`src/rtl/l2_bus_pkg.sv`:
```
// Shared L2 bus definitions: arbiter state encoding and the address/data/byte
// enable widths also used by l2_cache.
package l2_bus_pkg;

  localparam int unsigned ADDR_W = 32;
  localparam int unsigned DATA_W = 32;
  localparam int unsigned BE_W   = 4;

  typedef enum logic {
    ARB_IDLE = 1'b0,
    ARB_BUSY = 1'b1
  } arb_state_e;

  // Round-robin index wrap for counts that need not be a power of two.
  // Callers guarantee idx < 2*n, so a single subtraction is enough.
  function automatic int unsigned rr_wrap(input int unsigned idx, input int unsigned n);
    return (idx >= n) ? (idx - n) : idx;
  endfunction

endpackage

```
`src/rtl/l2_bus_if.sv`:
```
// L1-to-L2 arbitration bus. The slave modport is the arbiter's view (it serves
// the L1 masters and drives the L2 port); the master modport is the
// environment's view (L1 requesters plus the L2 responder).
interface l2_bus_if #(
  parameter int unsigned NUM_MASTERS = 2
) ();
  import l2_bus_pkg::*;

  logic [NUM_MASTERS*ADDR_W-1:0] m_addr;
  logic [NUM_MASTERS*DATA_W-1:0] m_wdata;
  logic [NUM_MASTERS*BE_W-1:0]   m_be;
  logic [NUM_MASTERS-1:0]        m_we;
  logic [NUM_MASTERS-1:0]        m_en;
  logic [NUM_MASTERS*DATA_W-1:0] m_rdata;
  logic [NUM_MASTERS-1:0]        m_ready;

  logic [ADDR_W-1:0]             s_addr;
  logic [DATA_W-1:0]             s_wdata;
  logic [BE_W-1:0]               s_be;
  logic                          s_we;
  logic                          s_en;
  logic [DATA_W-1:0]             s_rdata;
  logic                          s_ready;

  modport slave (
    input  m_addr, m_wdata, m_be, m_we, m_en, s_rdata, s_ready,
    output m_rdata, m_ready, s_addr, s_wdata, s_be, s_we, s_en
  );

  modport master (
    output m_addr, m_wdata, m_be, m_we, m_en, s_rdata, s_ready,
    input  m_rdata, m_ready, s_addr, s_wdata, s_be, s_we, s_en
  );

endinterface

```
`src/rtl/l2_bus_arbiter_rr_priority_picker.sv`:
```
// Combinational round-robin picker: returns the first asserted request found
// scanning upward from i_ptr with wrap. Kept standalone so a memory-side
// arbiter can reuse it.
module rr_priority_picker
  import l2_bus_pkg::*;
#(
  parameter int unsigned NUM_REQ  = 2,
  parameter int unsigned IDX_BITS = 1
) (
  input  logic [NUM_REQ-1:0]  i_req,
  input  logic [IDX_BITS-1:0] i_ptr,
  output logic [IDX_BITS-1:0] o_winner,
  output logic                o_valid
);

  logic [2*NUM_REQ-1:0] w_rot;

  // Rotate the request vector so position 0 is the current priority holder,
  // then take the lowest set bit and map it back to a master index.
  always_comb begin
    w_rot    = {i_req, i_req} >> i_ptr;
    o_winner = '0;
    o_valid  = 1'b0;
    for (int unsigned k = 0; k < NUM_REQ; k++) begin
      if (!o_valid && w_rot[k]) begin
        o_valid  = 1'b1;
        o_winner = IDX_BITS'(rr_wrap(int'(i_ptr) + k, NUM_REQ));
      end
    end
  end

endmodule

```
`src/rtl/l2_bus_arbiter.sv`:
```
// Round-robin arbiter in front of the single-outstanding L2 slave port.
// One grant is held from the first forwarded cycle until the L2 returns
// s_ready, then priority rotates to grant+1.
// Optional build macro L2_ARB_STATS_EN adds per-master grant and wait counters
// (stat_grants, stat_wait); arbitration timing is the same either way.
module l2_bus_arbiter
  import l2_bus_pkg::*;
#(
  parameter int unsigned NUM_MASTERS = 2,
  parameter int unsigned IDX_BITS    = 1
) (
  input  logic                        clk,
  input  logic                        rst_n,
  l2_bus_if.slave                     bus
`ifdef L2_ARB_STATS_EN
  ,
  output logic [NUM_MASTERS*32-1:0]   stat_grants,
  output logic [NUM_MASTERS*32-1:0]   stat_wait
`endif
);

  arb_state_e            r_state;
  logic [IDX_BITS-1:0]   r_grant;
  logic [IDX_BITS-1:0]   r_rr_ptr;
  logic [IDX_BITS-1:0]   w_winner;
  logic                  w_valid;
  logic [IDX_BITS-1:0]   w_grant_next;

  rr_priority_picker #(
    .NUM_REQ  (NUM_MASTERS),
    .IDX_BITS (IDX_BITS)
  ) u_picker (
    .i_req    (bus.m_en),
    .i_ptr    (r_rr_ptr),
    .o_winner (w_winner),
    .o_valid  (w_valid)
  );

  // Priority after a completion: one past the finished master, wrapping
  // explicitly so non-power-of-two master counts never index past the end.
  always_comb begin
    w_grant_next = IDX_BITS'(rr_wrap(int'(r_grant) + 1, NUM_MASTERS));
  end

  // Arbitration FSM: pick in IDLE, hold the grant in BUSY until s_ready.
  always_ff @(posedge clk or negedge rst_n) begin
    if (!rst_n) begin
      r_state  <= ARB_IDLE;
      r_grant  <= '0;
      r_rr_ptr <= '0;
    end else begin
      case (r_state)
        ARB_IDLE: begin
          if (w_valid) begin
            r_grant <= w_winner;
            r_state <= ARB_BUSY;
          end
        end
        ARB_BUSY: begin
          if (bus.s_ready) begin
            r_rr_ptr <= w_grant_next;
            r_state  <= ARB_IDLE;
          end
        end
        default: r_state <= ARB_IDLE;
      endcase
    end
  end

  // Forward the granted master to L2 and route the response back. Driven
  // straight from state so a reset drops s_en at once and an L2 hit can
  // complete in the first BUSY cycle. A dropped m_en keeps the grant but
  // forwards s_en=0, since L2 may still be refilling from s_addr.
  always_comb begin
    bus.s_addr  = '0;
    bus.s_wdata = '0;
    bus.s_be    = '0;
    bus.s_we    = 1'b0;
    bus.s_en    = 1'b0;
    bus.m_ready = '0;
    bus.m_rdata = '0;
    if (r_state == ARB_BUSY) begin
      for (int unsigned i = 0; i < NUM_MASTERS; i++) begin
        if (r_grant == IDX_BITS'(i)) begin
          bus.s_addr                       = bus.m_addr[i*ADDR_W +: ADDR_W];
          bus.s_wdata                      = bus.m_wdata[i*DATA_W +: DATA_W];
          bus.s_be                         = bus.m_be[i*BE_W +: BE_W];
          bus.s_we                         = bus.m_we[i];
          bus.s_en                         = bus.m_en[i];
          bus.m_ready[i]                   = bus.s_ready;
          bus.m_rdata[i*DATA_W +: DATA_W]  = bus.s_rdata;
        end
      end
    end
  end

`ifdef L2_ARB_STATS_EN
  logic [31:0] r_stat_grants [NUM_MASTERS];
  logic [31:0] r_stat_wait   [NUM_MASTERS];

  // Count grants on IDLE->BUSY and every requesting cycle not being served.
  always_ff @(posedge clk or negedge rst_n) begin
    if (!rst_n) begin
      for (int unsigned i = 0; i < NUM_MASTERS; i++) begin
        r_stat_grants[i] <= '0;
        r_stat_wait[i]   <= '0;
      end
    end else begin
      for (int unsigned i = 0; i < NUM_MASTERS; i++) begin
        if (r_state == ARB_IDLE && w_valid && w_winner == IDX_BITS'(i))
          r_stat_grants[i] <= r_stat_grants[i] + 32'd1;
        if (bus.m_en[i] && !(r_state == ARB_BUSY && r_grant == IDX_BITS'(i)))
          r_stat_wait[i] <= r_stat_wait[i] + 32'd1;
      end
    end
  end

  // Pack the counters onto the flat output buses.
  always_comb begin
    stat_grants = '0;
    stat_wait   = '0;
    for (int unsigned i = 0; i < NUM_MASTERS; i++) begin
      stat_grants[i*32 +: 32] = r_stat_grants[i];
      stat_wait[i*32 +: 32]   = r_stat_wait[i];
    end
  end
`endif

endmodule

```
`src/flat_wrapper.sv`:
```
// flat-port wrapper written by rule: the top's interface ports become plain ports
module l2_bus_arbiter_flat import l2_bus_pkg::*;
#(
  parameter int unsigned NUM_MASTERS = 2,
  parameter int unsigned IDX_BITS    = 1
)
  (clk, rst_n, bus_m_addr, bus_m_wdata, bus_m_be, bus_m_we, bus_m_en, bus_s_rdata, bus_s_ready, bus_m_rdata, bus_m_ready, bus_s_addr, bus_s_wdata, bus_s_be, bus_s_we, bus_s_en);
  l2_bus_if #(.NUM_MASTERS(NUM_MASTERS)) bus_i ();
  input  logic clk;
  input  logic rst_n;
  input wire logic [$bits(bus_i.m_addr)-1:0] bus_m_addr;
  input wire logic [$bits(bus_i.m_wdata)-1:0] bus_m_wdata;
  input wire logic [$bits(bus_i.m_be)-1:0] bus_m_be;
  input wire logic [$bits(bus_i.m_we)-1:0] bus_m_we;
  input wire logic [$bits(bus_i.m_en)-1:0] bus_m_en;
  input wire logic [$bits(bus_i.s_rdata)-1:0] bus_s_rdata;
  input wire logic [$bits(bus_i.s_ready)-1:0] bus_s_ready;
  output wire logic [$bits(bus_i.m_rdata)-1:0] bus_m_rdata;
  output wire logic [$bits(bus_i.m_ready)-1:0] bus_m_ready;
  output wire logic [$bits(bus_i.s_addr)-1:0] bus_s_addr;
  output wire logic [$bits(bus_i.s_wdata)-1:0] bus_s_wdata;
  output wire logic [$bits(bus_i.s_be)-1:0] bus_s_be;
  output wire logic [$bits(bus_i.s_we)-1:0] bus_s_we;
  output wire logic [$bits(bus_i.s_en)-1:0] bus_s_en;
  assign bus_i.m_addr = bus_m_addr;
  assign bus_i.m_wdata = bus_m_wdata;
  assign bus_i.m_be = bus_m_be;
  assign bus_i.m_we = bus_m_we;
  assign bus_i.m_en = bus_m_en;
  assign bus_i.s_rdata = bus_s_rdata;
  assign bus_i.s_ready = bus_s_ready;
  assign bus_m_rdata = bus_i.m_rdata;
  assign bus_m_ready = bus_i.m_ready;
  assign bus_s_addr = bus_i.s_addr;
  assign bus_s_wdata = bus_i.s_wdata;
  assign bus_s_be = bus_i.s_be;
  assign bus_s_we = bus_i.s_we;
  assign bus_s_en = bus_i.s_en;
  l2_bus_arbiter #(.NUM_MASTERS(NUM_MASTERS), .IDX_BITS(IDX_BITS)) u_core (.clk(clk), .rst_n(rst_n), .bus(bus_i));
endmodule
```
`config.mk`:
```
export PLATFORM = ihp-sg13g2
export DESIGN_NAME = l2_bus_arbiter_flat
export DESIGN_NICKNAME = d
export VERILOG_FILES = /design/src/rtl/l2_bus_pkg.sv /design/src/rtl/l2_bus_if.sv /design/src/rtl/l2_bus_arbiter_rr_priority_picker.sv /design/src/rtl/l2_bus_arbiter.sv /design/src/flat_wrapper.sv
export SDC_FILE = /design/constraint.sdc
export NUM_CORES = 1
export LEC_CHECK = 0
export ABC_AREA = 1
export BUFFER_PORTS_ARGS = -buffer_cell sg13g2_buf_2
export CAP_MARGIN = 15
export CORE_MARGIN = 20
export CORE_UTILIZATION = 31
export DETAILED_ROUTE_END_ITERATION = 16
export PLACE_DENSITY = 0.82
export SYNTH_ARGS = -nofsm -noshare
export SYNTH_HDL_FRONTEND = slang
export SYNTH_SLANG_ARGS = --single-unit
```
`constraint.sdc`:
```
create_clock -name clk -period 0.8 [get_ports clk]
set_input_delay 0.08 -clock clk [delete_from_list [all_inputs] [get_ports clk]]
set_output_delay 0.08 -clock clk [all_outputs]
set_load 0.005 [all_outputs]
```
==> results_dict.tcl, run 1 <==
set metrics [dict create \
    status "finished, violations left" \
    violations "setup timing" \
    ys_seq_elements 3 \
    hold_violations 0 \
    cp-start-kind "register" \
    dp_hpwl_mm 15.61 \
    clk_latency_ns 0.16 \
    rows 24 \
    synth_top_area_cell "o21ai_1" \
    synth.area.top_cells "o21ai_1, inv_1, nand2_1, nor2_1, buf_8" \
    timing.hold.worst_endpoint "u_core.r_state" \
    die_w_um 136.0 \
    initial_core_util_pct 32.94 \
    grt_usage_pct 11.57 \
    hold_depth 2 \
    cts_tree "built" \
    clock_path_buffers 2 \
    synth.top_cell.area_share_pct 22.89 \
    place.gp.congestion 0.6554 \
    rsz0062_at_grt "true" \
    finalCritPeriodShare_pct 127.4 \
    grt_max_degree 9 \
    synthDistinctLibCells 13 \
    finalCriticalPeriod_ns 1.019 \
    fin_hold_ws_ns 0.07815 \
    drv_fanout 0 \
    slew_headroom_pct 95.64 \
    max_freq_mhz 981.3 \
    crit_type "register to output pin" \
    fin_ws_ns -0.2191 \
    clock-sinks 3 \
    clock_tree.root_cell "buf_4" \
    port_buffers 310 \
    route.detailed.drc 0 \
    power_leakage_nw 185.7 \
    peakVddDrop_mv 9.315 \
    worstMarginPinSlew_ns 0.1092 \
    power.density_nw_per_um2 886.3 \
    firstDrtPassIters 5 \
    antenna_cells 0 \
    synth_area_um2 2854 \
    grt_pass1_vias 2984 \
    die_h_um 136.0 \
    io_pins 311 \
    final_util_pct 80.42 \
    area_growth_pct 144.2 \
    maxCapViolCount 0 \
    cts_buffers 3 \
    antenna_found_initial 0 \
    final_common_cell "buf_2" \
    reg2reg_to "u_core.r_rr_ptr" \
    wl_per_cell_um 25.90 \
    min_path_type "input pin to register" \
    grt_overflow_total 0 \
    grt_pass1_wl_mm 22.59 \
    slew_viol_final 0 \
    r2r-start "u_core.r_state" \
    r2r_slack_ns -0.01 \
    hp-start "bus_s_ready" \
    finClkSkew_ns 0.00008868 \
    cp.arrival_ns 0.94 \
    drt_iter0_markers 243 \
    ys_seq_area_share_pct 5.149 \
    ys_warn_count 1 \
    finalWirelength_mm 18.29 \
    p_total_mw 6.177 \
    syn_avg_cell_area_um2 8.178 \
    layout_common_cells "buf_2, inv_1, nand2_1, o21ai_1, nor2_2" \
    viasPerCell 4.731 \
    vias 3340 \
    synth_cells 349 \
    required_ns 0.72 \
    cts_hold_repair.buffers 0 \
    crit_fanout 7 \
    dieArea_um2 18480 \
    reg2regPathDepth 6 \
    htree_levels 1 \
    syn_nets 524 \
    placed_area_um2 5841 \
    end_kind "output pin" \
    fin_tns_setup_ns -19.87 \
    tap_cells 0 \
    core-area_um2 8666 \
    final-setup-viol-count 136 \
    clk_pin_slew_worst_paths_ns 0.03 \
    final_area_um2 6969 \
    layout-drive-gt1-share_pct 60.20 \
    ant_nets 0 \
    finalNetCount 882 \
]
-- layout make-up --
class,count,area [um^2]
inverters,106,582.4
flip-flops and latches,3,150.6
multi-input cells,217,1927
repair buffers,376,4260
clock inverters,1,5.443
clock buffers,3,43.55
fillers,403,1696
-- where the power goes --
group / internal, mW / switching (mW)
clock: 0.140 / 0.0622
combinational: 3.33 / 2.32
sequential: 0.287 / 0.0307
-- kinds of logic after synthesis --
| family | Yosys count | share of synthesized area [%] |
|---|---|---|
| AND/OR/NAND/NOR | 144 | 36.75 |
| buffers and inverters | 129 | 34.90 |
| flip-flops | 3 | 5.149 |
| AO/OA/AOI/OAI | 73 | 23.20 |
-- cells in the mapped netlist --
| library cell | n |
|---|---|
| inv_1 | 105 |
| nand2_1 | 76 |
| o21ai_1 | 72 |
| nor2_1 | 66 |
| buf_8 | 13 |
| buf_4 | 4 |
| buf_1 | 3 |
| buf_2 | 3 |
| dfrbpq_1 | 3 |
| a21oi_1 | 1 |
| inv_4 | 1 |
| nand2b_1 | 1 |
| nor2b_1 | 1 |
-- flip-flops by register name, indices dropped and copies added, names as in the netlist --
signal / flops
u_core.r_rr_ptr: 1
u_core.r_grant: 1
u_core.r_state: 1
-- worst max path at each step --
stage,start,end,depth (start not counted)
CTS,u_core.r_grant,bus_s_wdata[2],6
global placement,u_core.r_state,bus_m_rdata[56],5
finish,u_core.r_grant,bus_s_wdata[21],6
detailed placement,u_core.r_state,bus_m_rdata[54],5
floorplan,u_core.r_grant,bus_s_addr[0],5
global route,u_core.r_grant,bus_s_addr[12],6
-- critical path, cell delays in order, from the launching register on --
cell,delay [ns]
dfrbpq_2,0.19
nand2b_2,0.13
buf_8,0.10
buf_16,0.08
buf_2,0.09
o21ai_1,0.10
buf_2,0.11
-- what timing repair did --
item,4_1_cts,5_1_grt
gates resized for setup,22,113
setup endpoints to repair,136,137
pin swaps,5,10
setup buffers,6,11
cloned,0,0
-- metrics by stage --
stage | instances | worst slack [ns]
floorplan | 349 | 0.1204
global placement | 687 | -0.02724
detailed placement | 687 | -0.08411
CTS | 697 | -0.2050
global route | 706 | -0.2688
finish | 706 | -0.2191
-- layer usage --
metal / global-route usage (%) / wire length (um)
Metal3: 17.34 / 7491
Metal5: 0 / 0
Metal4: 0 / 713
Metal2: 30.52 / 10080
Power figures use the tool's default switching activity.
==> inputs of run 2 (changes only) <==
==> constraint.sdc (replaced) <==
create_clock -name clk -period 0.8 [get_ports clk]
set_input_delay 0.12 -clock clk [delete_from_list [all_inputs] [get_ports clk]]
set_output_delay 0.12 -clock clk [all_outputs]
set_load 0.005 [all_outputs]
==> results_dict.tcl, run 2 (synthesis results as in run 1) <==
set metrics [dict create \
    metal2Wirelength_mm 10.41 \
    fin_ws_ns -0.2603 \
    critical-path-top-delay-family "buffers and inverters" \
    dieArea_um2 18480 \
    biggestRegsByFlops "u_core.r_grant x1, u_core.r_rr_ptr x1, u_core.r_state x1" \
    antenna_cells 0 \
    final_common_cell "buf_2" \
    end_kind "output pin" \
    htree_levels 1 \
    finClkSkew_ns 0.002848 \
    final-setup-viol-count 136 \
    power.density_nw_per_um2 886.5 \
    grt_pass1_vias 3063 \
    layout_common_cells "buf_2, inv_1, o21ai_1, nand2_2, nand2_1" \
    vias 3447 \
    clk_pin_slew_worst_paths_ns 0.03 \
    finalWirelength_mm 18.95 \
    viasPerCell 4.889 \
    die_w_um 136.0 \
    tap_cells 0 \
    grt_usage_pct 12.51 \
    die_h_um 136.0 \
    power_leakage_nw 188.2 \
    min_path_type "input pin to register" \
    io_pins 311 \
    clock_path_buffers 2 \
    wl_per_cell_um 26.87 \
    rsz0062_at_grt "true" \
    status "finished, violations left" \
    rows 24 \
    slowest_delay_ns 0.19 \
    layout-drive-gt1-share_pct 62.27 \
    crit_fanout 6 \
    finalCriticalPeriod_ns 1.060 \
    slew_headroom_pct 95.79 \
    firstDrtPassIters 5 \
    ant_nets 0 \
    crit_type "register to output pin" \
    area_growth_pct 148.4 \
    maxCapViolCount 0 \
    grt_pass1_wl_mm 24.61 \
    initial_core_util_pct 32.94 \
    violations "setup timing" \
    slowest_stage "dfrbpq_2" \
    cp.arrival_ns 0.94 \
    port_buffers 310 \
    route.detailed.drc 0 \
    peakVddDrop_mv 16.60 \
    grt_max_degree 9 \
    top_layer "Metal4" \
    grt_overflow_total 0 \
    fin_tns_setup_ns -24.80 \
    place.gp.congestion 0.6506 \
    critPathBufInv 4 \
    antenna_found_initial 0 \
    worstMarginPinSlew_ns 0.1055 \
    cp-start-kind "register" \
    clk_latency_ns 0.15 \
    wl_metal3_mm 7.724 \
    max_freq_mhz 943.1 \
    finalCritPeriodShare_pct 132.5 \
    hold_violations 0 \
    clock_tree.root_cell "buf_4" \
    cts_buffers 3 \
    wl_metal4_um 807 \
    cts_tree "built" \
    clock-sinks 3 \
    core-area_um2 8666 \
    worstPathCellList "nand2b_2 > buf_8 > buf_8 > buf_8 > o21ai_1 > buf_2" \
    drv_fanout 0 \
    cp_common_cell "buf_8" \
    place_ws_ns -0.1082 \
    dp_hpwl_mm 15.75 \
    drt_iter0_markers 297 \
    slew_viol_final 0 \
    finalNetCount 881 \
    required_ns 0.68 \
    final_util_pct 81.80 \
]
run 2: changes by cell type in the layout (fill, tap and decap cells not counted), moves of 3 or more:
| cell | before | now |
|---|---|---|
| nor2_1 | 11 | 33 |
| nand2_1 | 73 | 37 |
| buf_16 | 14 | 17 |
| nand2_2 | 3 | 39 |
| buf_2 | 318 | 315 |
| nor2_2 | 55 | 33 |
| buf_8 | 24 | 20 |
| buf_4 | 7 | 10 |
run 2: where the power goes:
group          switching [mW]  total (mW)  internal [mW]
sequential             0.0257       0.313          0.287
combinational            2.41        5.78           3.37
clock                  0.0504       0.190          0.140
total                    2.49        6.28           3.79
run 2: through the flow:
stage / total power [mW] / std cells / instance area (um^2) / hold WS (ns)
final: 6.284 / 705 / 7089 / 0.1454
after global routing: 6.643 / 705 / 7089 / 0.1558
after CTS: 5.508 / 703 / 6635 / 0.1310
after detailed placement: 4.333 / 690 / 5906 / 0.2825
after global placement: 4.247 / 690 / 5906 / 0.2712
after floorplan: 2.113 / 349 / 2854 / 0.1938
run 2: final cells by class:
type                            count  area, um^2
Sequential cell                     3       150.6
Multi-Input combinational cell    217        1981
Inverter                          106       589.7
Clock buffer                        3       43.55
Fill cell                         368        1577
Clock inverter                      1       5.443
Timing Repair Buffer              375        4318
run 2: worst paths after layout:
check | from | to | slack (ns) | cells past startpoint
setup / recovery | u_core.r_grant | bus_s_wdata[14] | -0.26 | 6
hold / removal | bus_s_ready | u_core.r_state | 0.15 | 2
setup reg to reg | u_core.r_state | u_core.r_rr_ptr | -0.01 | 6
hold reg to reg | u_core.r_rr_ptr | u_core.r_rr_ptr | 0.29 | 2
max in group asynchronous | rst_n | u_core.r_state | 0.62 | 1
min in group asynchronous | rst_n | u_core.r_rr_ptr | 0.16 | 1
run 2: what timing repair did:
item | CTS | global route
endpoints found under the setup margin | 136 | 137
endpoints found under the hold margin | 0 | 0
setup buffers | 9 | 5
gates resized for setup | 85 | 64
hold buffers | 0 | 0
pin swaps | 5 | 10
run 2: worst reg2reg max path, stage by stage, from the launching register on:
cell and delay [ns]:
dfrbpq_2 0.20, nand2_2 0.11, buf_8 0.14, buf_1 0.09, nor2b_2 0.05, buf_1 0.07, a21oi_1 0.03
run 2: metal layers:
layer | global-route usage (%) | vias to the layer above
Metal5 | 0 | -
Metal4 | 0 | 0
Metal3 | 17.93 | 145
Metal2 | 34.08 | 1588
Metal1 | - | 1714
==> inputs of run 3 (changes only) <==
--- a/config.mk
+++ b/config.mk
@@ -15,3 +15,4 @@
 export SYNTH_ARGS = -nofsm -noshare
 export SYNTH_HDL_FRONTEND = slang
 export SYNTH_SLANG_ARGS = --single-unit
+export TNS_END_PERCENT = 10
==> results_dict.tcl, run 3 (synthesis results as in run 1) <==
set metrics [dict create \
    final_common_cell "buf_2" \
    power_leakage_nw 201.5 \
    die_h_um 136.0 \
    fin_tns_setup_ns -23.81 \
    vias 3275 \
    io_pins 311 \
    min_path_type "input pin to register" \
    dp_hpwl_mm 15.75 \
    maxCapViolCount 0 \
    max_freq_mhz 948.3 \
    required_ns 0.68 \
    port_buffers 310 \
    area_growth_pct 127.6 \
    clock_tree.root_cell "buf_4" \
    regArea_um2 150.6 \
    p_sw_mw 2.226 \
    r2r_slack_ns 0.05 \
    finalNetCount 876 \
    internal_power_mw 3.081 \
    die_w_um 136.0 \
    dieArea_um2 18480 \
    slowest_delay_ns 0.19 \
    core-area_um2 8666 \
    cp.arrival_ns 0.93 \
    p_sw_share_pct 41.94 \
    placed_area_um2 5906 \
    peakVddDrop_mv 7.652 \
    cts_buffers 3 \
    power.density_nw_per_um2 817.0 \
    firstDrtPassIters 5 \
    place.gp.congestion 0.6506 \
    htree_levels 1 \
    cp.depth 6 \
    finalCriticalPeriod_ns 1.054 \
    viasPerCell 4.679 \
    crit_type "register to output pin" \
    metal2Wirelength_mm 9.676 \
    slowest_stage "dfrbpq_2" \
    route.detailed.drc 0 \
    antenna_cells 0 \
    wl_per_cell_um 25.28 \
    combPwrFrac_pct 90.6 \
    grt_pass1_vias 3029 \
    end_kind "output pin" \
    clk_latency_ns 0.15 \
    layout_common_cells "buf_2, inv_1, o21ai_1, nand2_1" \
    rows 24 \
    drt_iter0_markers 270 \
    p_total_mw 5.307 \
    grt_overflow_total 0 \
    status "finished, violations left" \
    reg2regPathDepth 6 \
    worstPathCellList "nand2b_1 > buf_4 > buf_4 > buf_2 > o21ai_1 > buf_2" \
    final-setup-viol-count 135 \
    clock_path_buffers 2 \
    wl_metal4_um 659 \
    multi_input_area_um2 1874 \
    final_area_um2 6496 \
    clkPwrFrac_pct 3.6 \
    place_inst 690 \
    cts_tree "built" \
    finClkSkew_ns 0.002036 \
    biggestRegsByFlops "u_core.r_grant x1, u_core.r_rr_ptr x1, u_core.r_state x1" \
    ant_nets 0 \
    hold_depth 2 \
    cts_hold_repair.buffers 0 \
    final_cells 700 \
    slew_headroom_pct 95.74 \
    critPathBufInv 4 \
    violations "setup timing" \
    drv_fanout 0 \
    rsz0062_at_grt "true" \
    clk_pin_slew_worst_paths_ns 0.03 \
    slew_viol_final 0 \
    finalWirelength_mm 17.70 \
    clock-sinks 3 \
    grt_usage_pct 12.15 \
    hold_violations 0 \
    grt_pass1_wl_mm 23.93 \
    worstMarginPinSlew_ns 0.1067 \
    tap_cells 0 \
    critical-path-top-delay-family "buffers and inverters" \
    grt_max_degree 9 \
    wl_metal3_mm 7.364 \
    initial_core_util_pct 32.94 \
    power_frac_seq_pct 5.9 \
    antenna_found_initial 0 \
    crit_fanout 6 \
    cp-start-kind "register" \
    fillCellCount 441 \
    fin_ws_ns -0.2545 \
    finalCritPeriodShare_pct 131.8 \
    layout-drive-gt1-share_pct 58.14 \
]
run 3: cell count changes in the layout (fill, tap and decap cells not counted), sizes merged:
cell	change
buf	-5
run 3: power by group through the flow:
stage	clock network (mW)	registers (mW)	logic [mW]
after floorplan	0	0.303	1.81
after global placement	0	0.301	3.95
after detailed placement	0	0.304	4.03
after CTS	0.192	0.312	4.72
after global routing	0.205	0.317	5.16
final	0.190	0.311	4.81
run 3: timing repair:
| item | CTS | global route |
|---|---|---|
| setup buffers | 5 | 1 |
| pin swaps | 3 | 1 |
| endpoints found under the hold margin | 0 | 0 |
| endpoints found under the setup margin | 136 | 137 |
| gates resized for setup | 71 | 12 |
run 3: area by class of cell:
cell class / instances / area share [%]
timing repair buffer: 370 / 59.11
sequential: 3 / 2.318
inverter: 106 / 8.966
multi-input combinational: 217 / 28.85
clock buffer: 3 / 0.6704
clock inverter: 1 / 0.08380
run 3: worst reg2reg max path: stages (launching register included):
cell and delay [ns]:
dfrbpq_2 0.19, nand2_2 0.08, buf_8 0.10, buf_16 0.08, buf_1 0.07, nor2b_2 0.06
a21oi_1 0.04
run 3: worst paths after layout:
kind | startpoint | to
max in group asynchronous | rst_n | u_core.r_state
max | u_core.r_grant | bus_s_wdata[19]
min reg2reg | u_core.r_rr_ptr | u_core.r_rr_ptr
min in group asynchronous | rst_n | u_core.r_grant
min | bus_s_ready | u_core.r_state
max reg2reg | u_core.r_state | u_core.r_rr_ptr
run 3: layer usage:
metal | vias up | global-route usage (%) | share of wire, %
Metal1 | 1701 | - | -
Metal2 | 1441 | 32.79 | 55
Metal3 | 133 | 17.66 | 42
Metal4 | 0 | 0 | 3.7
Metal5 | - | 0 | 0
run 3: per-stage QoR:
step	worst slack, ns	hold slack [ns]	util [%]
after detailed placement	-0.1082	0.2825	68.15
after CTS	-0.2437	0.1310	74.35
after global routing	-0.2975	0.1504	74.96
final	-0.2545	0.1475	74.96
after floorplan	0.08036	0.1938	-
after global placement	-0.07094	0.2712	68.15
